===== src/rtl/pipe_stage_reg.sv =====
// pipe_stage_reg: two-entry (main + skid) pipeline register with stall/flush and bubble/stall counters.
// Counters are built only when PIPE_STAGE_PERF_EN is defined; otherwise they read as constant 0.
module pipe_stage_reg #(
  parameter int DATA_W = 160,
  parameter int CTRL_W = 10,
  parameter int CNT_W  = 32
) (
  input  logic              clk,
  input  logic              rst_n,
  input  logic              valid_i,
  output logic              ready_o,
  input  logic [CTRL_W-1:0] ctrl_i,
  input  logic [DATA_W-1:0] data_i,
  output logic              valid_o,
  input  logic              ready_i,
  output logic [CTRL_W-1:0] ctrl_o,
  output logic [DATA_W-1:0] data_o,
  input  logic              stall_i,
  input  logic              flush_i,
  output logic [CNT_W-1:0]  bubble_cnt_o,
  output logic [CNT_W-1:0]  stall_cnt_o
);
  logic              main_v, skid_v;
  logic [CTRL_W-1:0] main_c, skid_c;
  logic [DATA_W-1:0] main_d, skid_d;
  logic              accept, send;
  // ready_o is purely the registered skid-empty bit, so ready_i never reaches it
  assign ready_o = ~skid_v;
  assign accept  = valid_i & ready_o;
  assign send    = main_v & ready_i & ~stall_i;
  assign valid_o = main_v;
  assign ctrl_o  = main_v ? main_c : '0;
  assign data_o  = main_d;
  always_ff @(posedge clk) begin
    if (!rst_n) begin
      main_v <= 1'b0;
      skid_v <= 1'b0;
      main_c <= '0;
      skid_c <= '0;
      main_d <= '0;
      skid_d <= '0;
    end else if (flush_i) begin
      main_v <= 1'b0;
      skid_v <= 1'b0;
      main_c <= '0;
      skid_c <= '0;
    end else if (send && skid_v) begin
      main_v <= 1'b1;
      main_c <= skid_c;
      main_d <= skid_d;
      skid_v <= 1'b0;
    end else if (accept && (!main_v || send)) begin
      main_v <= 1'b1;
      main_c <= ctrl_i;
      main_d <= data_i;
    end else if (accept) begin
      skid_v <= 1'b1;
      skid_c <= ctrl_i;
      skid_d <= data_i;
    end else if (send) begin
      main_v <= 1'b0;
    end
  end
`ifdef PIPE_STAGE_PERF_EN
  logic [CNT_W-1:0] bubble_cnt, stall_cnt;
  always_ff @(posedge clk) begin
    if (!rst_n) begin
      bubble_cnt <= '0;
      stall_cnt  <= '0;
    end else begin
      if (!main_v && !(&bubble_cnt)) bubble_cnt <= bubble_cnt + CNT_W'(1);
      if (main_v && !send && !(&stall_cnt)) stall_cnt <= stall_cnt + CNT_W'(1);
    end
  end
  assign bubble_cnt_o = bubble_cnt;
  assign stall_cnt_o  = stall_cnt;
`else
  assign bubble_cnt_o = '0;
  assign stall_cnt_o  = '0;
`endif
endmodule


===== config.mk =====
export PLATFORM = ihp-sg13g2
export DESIGN_NAME = pipe_stage_reg
export DESIGN_NICKNAME = d
export VERILOG_FILES = /design/src/rtl/pipe_stage_reg.sv
export SDC_FILE = /design/constraint.sdc
export NUM_CORES = 1
export LEC_CHECK = 0
export BUFFER_PORTS_ARGS = -buffer_cell sg13g2_buf_4
export CAP_MARGIN = 10
export CORE_UTILIZATION = 35
export CTS_CLUSTER_SIZE = 7
export DETAILED_ROUTE_END_ITERATION = 7
export GPL_ROUTABILITY_DRIVEN = 0
export GPL_TIMING_DRIVEN = 0
export SYNTH_ARGS = -nofsm -noshare
export SYNTH_HDL_FRONTEND = slang
export SYNTH_SLANG_ARGS = --single-unit

===== constraint.sdc =====
create_clock -name clk -period 2.5 [get_ports clk]
set_input_delay 0.125 -clock clk [delete_from_list [all_inputs] [get_ports clk]]
set_output_delay 0.125 -clock clk [all_outputs]
set_load 0.01 [all_outputs]

# [Word level (Yosys, flattened, before mapping)]
# Cells that the tools add are included.
[totals] out_inout_bits=236 in_bits=176 regBits=342
[op_classes] eq_ne=1 bitwise_logic=9 reduce_logical=13 muxes=9
[op_table] operator="$mux W160" count=2
[op_table] operator="$mux W10" count=3
[op_table] operator="$not A1 Y1" count=6
[op_table] operator="$reduce_and A2 Y1" count=3
[op_table] operator="$mux W1" count=4
[op_table] operator="$reduce_and A4 Y1" count=1
[op_table] operator="$and A1 B1 Y1" count=3
[op_table] operator="$ne A3 B1 Y1 const B" count=1
[op_table] operator="$reduce_and A3 Y1" count=1
[op_table] operator="$reduce_bool A3 Y1" count=1
[op_table] operator="$reduce_or A3 Y1" count=1
[op_table] operator="$logic_and A1 B1 Y1" count=2
[op_table] operator="$reduce_bool A2 Y1" count=1
[op_table] operator="$reduce_or A2 Y1" count=1
[op_table] operator="$logic_not A1 Y1" count=1
[op_table] operator="$logic_or A1 B1 Y1" count=1

# [Logic depth before layout (Yosys ltp)]
# Gate-level depths: netlist (run 1).
[logic_depth] depth_word=6 depth_mapped=8 depth_no_buf=4

# [Least setup slack after synthesis (run 1)]
# OpenSTA, ideal clock, no wires.
[synth_path] path_kind="reg2reg" startpoint="reg main_v, in the netlist valid_o" endpoint="reg main_d[37], in the netlist data_o[37]" setup_ns=0.138 setup_slack_ns=1.388 path_stages_with_launch=9 required_ns=2.362 t_arrival_ns=0.974 path_buffers=4 path_cell_list="dfrbpq_1 -> buf_8 -> nand3b_1 -> a21oi_2 -> nand2b_1 -> buf_4 -> buf_16 -> buf_8 -> a221oi_1"
[synth_between] elab_chain_cells=6
[synth_rtl] item="start, declared" line_no="23" text="logic main_v, skid_v;"
[synth_rtl] item="start signal, assigned" line_no="36" text="main_v <= 1'b0;"
[synth_rtl] item="start signal, assigned" line_no="43" text="main_v <= 1'b0;"
[synth_rtl] item="start signal, assigned" line_no="48" text="main_v <= 1'b1;"
[synth_rtl] item="$and A1 B1 Y1 (2 in a row)" line_no="30" text="assign send = main_v & ready_i & ~stall_i;"
[synth_rtl] item="$logic_or A1 B1 Y1" line_no="52" text="end else if (accept && (!main_v || send)) begin"
[synth_rtl] item="$logic_and A1 B1 Y1" line_no="52"
[synth_rtl] item="$reduce_bool A2 Y1 (no line)"
[synth_rtl] item="$reduce_and A2 Y1 (no line)"
[synth_rtl] item="end signal, assigned" line_no="50" text="main_d <= skid_d;"
[synth_rtl] item="end signal, assigned" line_no="55" text="main_d <= data_i;"
[synth_rtl] item="end, declared" line_no="25" text="logic [DATA_W-1:0] main_d, skid_d;"
# Several ways; a longest one is shown, not always the timed one.
# A chain may end at the register's enable or synchronous reset.

# [Worst setup path in the final report (run 1)]
[layout_path] startpoint="reg main_v, in the netlist valid_o" endpoint="reg main_d[68], in the netlist data_o[68]"
# Same word-level chain as after synthesis.

==> results of run 1 <==
## critical path, stage by stage, from the launching register on
cell and delay (ps):
dfrbpq_1 190, buf_8 90, and2_1 90, nand2_1 40, buf_2 170, buf_4 180
buf_1 350, buf_2 190, buf_1 210, a21oi_1 120, a221oi_1 160
## layout make-up
class / count / area, um2
Timing Repair Buffer: 681 / 8990
Sequential cell: 342 / 16800
Tie cell: 406 / 2950
Clock buffer: 65 / 2950
Buffer: 236 / 2470
Multi-Input combinational cell: 1064 / 10200
Fill cell: 4742 / 40300
Clock inverter: 1 / 5.44
Inverter: 163 / 887
## metal layers
metal | wire length [um] | global-route usage [%] | up-vias
Metal2 | 45600 | 25.3 | 7584
Metal3 | 38500 | 16.4 | 404
Metal5 | 0 | 0 | -
Metal1 | - | - | 8353
Metal4 | 2650 | 0.289 | 0
## registers in the layout (all words and copies together), names as in the netlist
signal and flops:
data_o 160, skid_d 160, main_c 10, skid_c 10, skid_v 1, valid_o 1
## worst paths after layout
| check | from | end | slack, ps | cells past startpoint |
|---|---|---|---|---|
| worst max-delay path | valid_o$_SDFFE_PP0P_ | data_o[68]$_SDFFE_PN0P_ | 530 | 10 |
| worst max register to register | valid_o$_SDFFE_PP0P_ | data_o[68]$_SDFFE_PN0P_ | 530 | 10 |
| worst min register to register | skid_c[2]$_SDFFE_PP0P_ | skid_c[2]$_SDFFE_PP0P_ | 300 | 2 |
| worst min-delay path | data_i[30] | skid_d[30]$_SDFFE_PN0P_ | 40 | 3 |
## placed cells by master (no fill, tap or decap), types with 2 or more instances in the layout
cell / count
a21oi_1: 509
a221oi_1: 161
and2_1: 11
buf_1: 298
buf_16: 66
buf_2: 50
buf_4: 371
buf_8: 28
dfrbpq_1: 342
dlygate4sd3_1: 169
inv_1: 164
nand2_1: 192
nand2b_1: 164
nor2_1: 4
nor3_1: 2
o21ai_1: 12
tiehi: 342
tielo: 64
## synth_stat cells
master	count
nor4_2	1
or2_1	1
nand3_1	1
and2_1	11
buf_16	1
a221oi_1	161
nand2_1	192
nand4_1	1
buf_4	24
tielo	1
dfrbpq_1	342
a21o_1	1
a21oi_2	1
buf_8	28
tiehi	1
nand2b_1	164
a21oi_1	509
nor3_1	2
buf_2	50
buf_1	133
and3_1	1
inv_1	163
nand3b_1	1
nor2b_2	1
o21ai_1	12
nor2_1	4
## power groups by stage
stage               logic [mW]  clock network, mW  registers (mW)
floorplan                0.480                  0            7.83
global placement          1.08                  0            7.82
detailed placement        1.14                  0            7.83
CTS                       1.32               5.63            7.77
global route              1.46               5.83            7.79
finish                    1.33               5.59            7.77
## timing repair
action / in CTS / in global routing
setup endpoints to repair: 0 / 0
hold endpoints to repair: 179 / 0
hold buffers: 169 / 0
## per-stage QoR
stage                     worst slack [ps]  hold slack, ps  utilization [%]  std cells
after floorplan                       1390             227                -       2211
after global placement                 932             287             44.8       2558
after detailed placement               406             292             46.2       2723
after CTS                              515         0.00155             52.9       2958
after global routing                   359            8.14             52.9       2958
final                                  533            44.6             52.9       2958
## cells by family (layout without fill, tap and decap cells)
family                 Yosys count  after routing  share of synthesized area, %
AO/OA/AOI/OAI                  684            684                          23.4
buffers and inverters          399           1146                          11.1
AND/OR/NAND/NOR                380            380                          10.3
flip-flops                     342            342                          55.2
other                            2            406                        0.0478
==> results.yml, run 1 <==
logic_synthesis:
  synth_top_area_cell: "dfrbpq_1"
  ys_seq_area_share_pct: 55.2
  synth_top_area_share_pct: 55.2
  synth_cells: 1807
  synth_area_leaders: "dfrbpq_1 55%, a21oi_1 15%, a221oi_1 7.7%"
  ys_types: 26
  yosys_warnings: 1
  syn-cell-area_um2: 30300
  avgSynthCellArea_um2: 16.8
  ys_seq_elements: 342
sta:
  finalSetupTns_ps: 0
  drv_slew: 0
  rsz0062_at_grt: "no"
  fin_crit_sh_pct: 78.7
  period_minus_slack_ps: 1970
  skew_ps: 8.61
  worst_slew_pin_slew_ps: 539
  relSlewSlack_pct: 78.5
  drv_fanout: 0
  hold_violations: 0
  fmax_mhz: 508
  setup_viol_count_final: 0
final_layout:
  n_antenna_cell: 0
  areaGrowthSynthToFinish_pct: 49.0
  nets: 3128
  drive_above_1_share_pct: 17.5
  design_area_um2: 45200
clocking:
  path_clk_slew_ps: 20
  numCtsBuffers: 58
  h-tree-depth: 3
  root_buffer: "buf_16"
  cts_tree: "built"
  insertion_delay_ps: 290
  clockBufferDepth: 3
  post-cts-setup-buffer-count: 0
  post_cts_resized: 0
  clkSinkCount: 342
pwr:
  ir_drop_uv: 6150
  p_leak_nw: 2850
  seq_power_share_pct: 52.9
  p_per_area_nw_per_um2: 325
  switchingPower_mw: 2.54
  swShare_pct: 17.3
  cell_internal_pwr_mw: 12.1
  combPwrFrac_pct: 9.1
  finalPower_mw: 14.7
  pwr-share-clk_pct: 38.0
detailed_routing:
  ant_nets: 0
  drcViolationCount: 0
  num_vias: 16341
  dr.pass1.iters: 4
  wl_per_cell_um: 29.3
  drtIter0Drc: 947
  via_per_inst: 5.52
  routed_wl_mm: 86.8
global_routing:
  grt_pass1_vias: 17027
  grt-ovfl-total: 0
  grt_use_total_pct: 10.3
  grt_antenna_before_repair: 0
  grt_pass1_wl_mm: 129
  grt_max_degree: 9
flow_run:
  drv_cap: 0
critical_path:
  critPathLaunchType: "flop"
  crit_type: "reg2reg"
  required_ps: 2640
  end_kind: "flop"
  critPathArrivalTime_ps: 2100
  path_max_fanout: 8
floorplanning:
  chipWidth_um: 329
  start_util_pct: 35.5
  die_h_um: 329
  placementRows: 77
  io_pins: 412
  die_area_um2: 109000
  tapCellCount: 0
  core_um2: 85500
worst_hold_path:
  hold_path.class: "in2reg"
outcome:
  status: "completed"
placed_design:
  dp_hpwl_mm: 68.4
  io_buffers: 347
  placed_area_um2: 39500
No activity file was read; power rests on OpenSTA's default activity.
==> inputs of run 2 (changes only) <==
--- a/config.mk
+++ b/config.mk
@@ -5,6 +5,7 @@
 export SDC_FILE = /design/constraint.sdc
 export NUM_CORES = 1
 export LEC_CHECK = 0
+export ABC_AREA = 1
 export BUFFER_PORTS_ARGS = -buffer_cell sg13g2_buf_4
 export CAP_MARGIN = 10
 export CORE_UTILIZATION = 35
==> constraint.sdc (replaced) <==
create_clock -name clk -period 1.7 [get_ports clk]
set_input_delay 0.085 -clock clk [delete_from_list [all_inputs] [get_ports clk]]
set_output_delay 0.085 -clock clk [all_outputs]
set_load 0.01 [all_outputs]
==> run 2 against run 1 <==
  * Routed wire length is 0.72% lower
  * Clock power grew 47%
  * Core utilization shrank 2.0 points
  * Hold slack better by 44 ps
  * Critical path type unchanged
==> results.yml, run 2 <==
logic_synthesis:
  synth_top_area_share_pct: 48.2
  ys_seq_elements: 342
  ys.flop_type: "dfrbpq_1"
  ys_seq_area_share_pct: 48.2
  synth_top_area_cell: "dfrbpq_1"
  synth_common_cells: "342 x dfrbpq_1, 342 x nor2_1, 312 x nor2b_1"
  synth_cells: 2301
  synth_area_leaders: "dfrbpq_1 48%, nor2b_1 8.2%, nor2_1 7.1%"
  yosys_warnings: 1
  avgSynthCellArea_um2: 15.1
  syn-cell-area_um2: 34700
  ys_types: 24
final_layout:
  fin_cells: 3435
  areaGrowthSynthToFinish_pct: 42.9
  nets: 3605
  n_antenna_cell: 0
  design_area_um2: 49600
  final_cell_mix: "387 x buf_4, 342 x nor2_1, 342 x dfrbpq_1, 342 x tiehi, 312 x nor2b_1"
  drive_above_1_share_pct: 22.6
  final_common_cell: "buf_4"
placed_design:
  placed_area_um2: 43800
  dp_cells: 3199
  pre_cts_slack_ps: -673
  io_buffers: 346
  dp_hpwl_mm: 68.8
pwr:
  combPwrFrac_pct: 10.7
  ir_drop_uv: 10600
  swShare_pct: 17.2
  switchingPower_mw: 3.79
  seq_power_share_pct: 52.0
  p_leak_nw: 3380
  cell_internal_pwr_mw: 18.2
  pwr-share-clk_pct: 37.3
  p_per_area_nw_per_um2: 444
clocking:
  h-tree-depth: 3
  cts_tree: "built"
  numCtsBuffers: 58
  clkSinkCount: 342
  insertion_delay_ps: 290
  root_buffer: "buf_16"
  clockBufferDepth: 3
  path_clk_slew_ps: 30
  post-cts-setup-buffer-count: 0
detailed_routing:
  wl_metal2_mm: 46.5
  num_vias: 16276
  routed_wl_mm: 86.1
  drcViolationCount: 0
  ant_nets: 0
  wl_per_cell_um: 25.1
  dr.pass1.iters: 5
  routed-wl-metal3_mm: 38.4
  via_per_inst: 4.74
  drtIter0Drc: 722
  wl_metal4_mm: 1.26
critical_path:
  crit_chain: "buf_8 > nand2_1 > nor3_2 > buf_8 > buf_8 > buf_4 > buf_1 > nor2_1 > nor2_1 > nand2_1 > nand2_1 > nor2b_1"
  critPathLaunchType: "flop"
  end_kind: "flop"
  required_ps: 1880
  slowest_delay_ps: 240
  critPathArrivalTime_ps: 1770
  r2r_cells: 12
  crit_type: "reg2reg"
  path_max_fanout: 8
  cpMaxStageDelayCell: "buf_1"
sta:
  drv_slew: 0
  fin_crit_sh_pct: 93.8
  drv_fanout: 0
  fmax_mhz: 627
  hold_violations: 0
  layout_setup_ws_ps: 105
  setup_viol_count_final: 0
  period_minus_slack_ps: 1590
  relSlewSlack_pct: 78.0
  worst_slew_pin_slew_ps: 551
  skew_ps: 7.89
  whs_ps: 88.2
  rsz0062_at_grt: "no"
outcome:
  status: "completed"
floorplanning:
  die_area_um2: 122000
  core_um2: 97500
  die_h_um: 350
  chipWidth_um: 350
  start_util_pct: 35.6
  tapCellCount: 0
  io_pins: 412
  placementRows: 82
global_routing:
  grt-ovfl-total: 0
  grt_use_total_pct: 9.04
  grt_pass1_vias: 17574
  grt_pass1_wl_mm: 127
  grt_max_degree: 9
  grt_antenna_before_repair: 0
flow_run:
  drv_cap: 0
worst_hold_path:
  hold_depth: 5
  hold_path.class: "in2reg"
## run 2: per-stage QoR
| stage | util [%] | total power [mW] | setup TNS, ps |
|---|---|---|---|
| floorplan | - | 12.7 | 0 |
| global placement | 43.8 | 13.5 | 0 |
| detailed placement | 44.9 | 13.6 | -89790 |
| CTS | 50.9 | 22.1 | 0 |
| global route | 50.9 | 22.7 | 0 |
| finish | 50.9 | 22.0 | 0 |
## run 2: power groups by stage
stage / registers, mW / logic, mW / clock network (mW)
after global routing: 11.5 / 2.57 / 8.61
after global placement: 11.5 / 2.01 / 0
after floorplan: 11.6 / 1.17 / 0
after CTS: 11.5 / 2.36 / 8.30
final: 11.5 / 2.35 / 8.21
after detailed placement: 11.5 / 2.09 / 0
## run 2: layout make-up
type	instances	area (um2)
multi-input combinational	1538	13500
sequential	342	16800
inverter	199	1090
buffer	220	3390
clock buffer	65	2950
timing repair buffer	664	9020
tie	406	2950
clock inverter	1	5.44
fill	5639	47800
## run 2: critical path: cells and delay by family (launching register included)
family,cells,cell delay [ps]
AND/OR/NAND/NOR,7,580
buffers and inverters,5,700
flip-flops,1,200
## run 2: cell families after synthesis
kind of cell | count (synthesis) | share of synthesized area [%]
and+or+nand+nor | 1181 | 29.5
DFF | 342 | 48.2
AOI/OAI and AO/OA | 357 | 9.34
other | 2 | 0.0418
buffers and inverters | 419 | 12.9
## run 2: timing repair
item                                    CTS  global route
hold endpoints to repair                170             0
endpoints found under the setup margin  271           118
hold buffers                            170             0
pin swaps                                 1             1
resized for setup                        26            15
## run 2: worst paths after layout
path / from / slack, ps / endpoint
max: valid_o$_SDFFE_PP0P_ / 110 / data_o[7]$_SDFFE_PN0P_
min reg2reg: skid_c[7]$_SDFFE_PP0P_ / 290 / skid_c[7]$_SDFFE_PP0P_
max reg2reg: valid_o$_SDFFE_PP0P_ / 110 / data_o[7]$_SDFFE_PN0P_
min: flush_i / 90 / skid_v$_SDFFE_PP0P_
## run 2: routing by layer
metal | global-route usage [%] | vias to the layer above | part of all wire, %
Metal5 | 0 | - | 0
Metal4 | 0.148 | 0 | 1.5
Metal3 | 14.9 | 145 | 45
Metal2 | 21.7 | 6972 | 54
Metal1 | - | 9159 | -
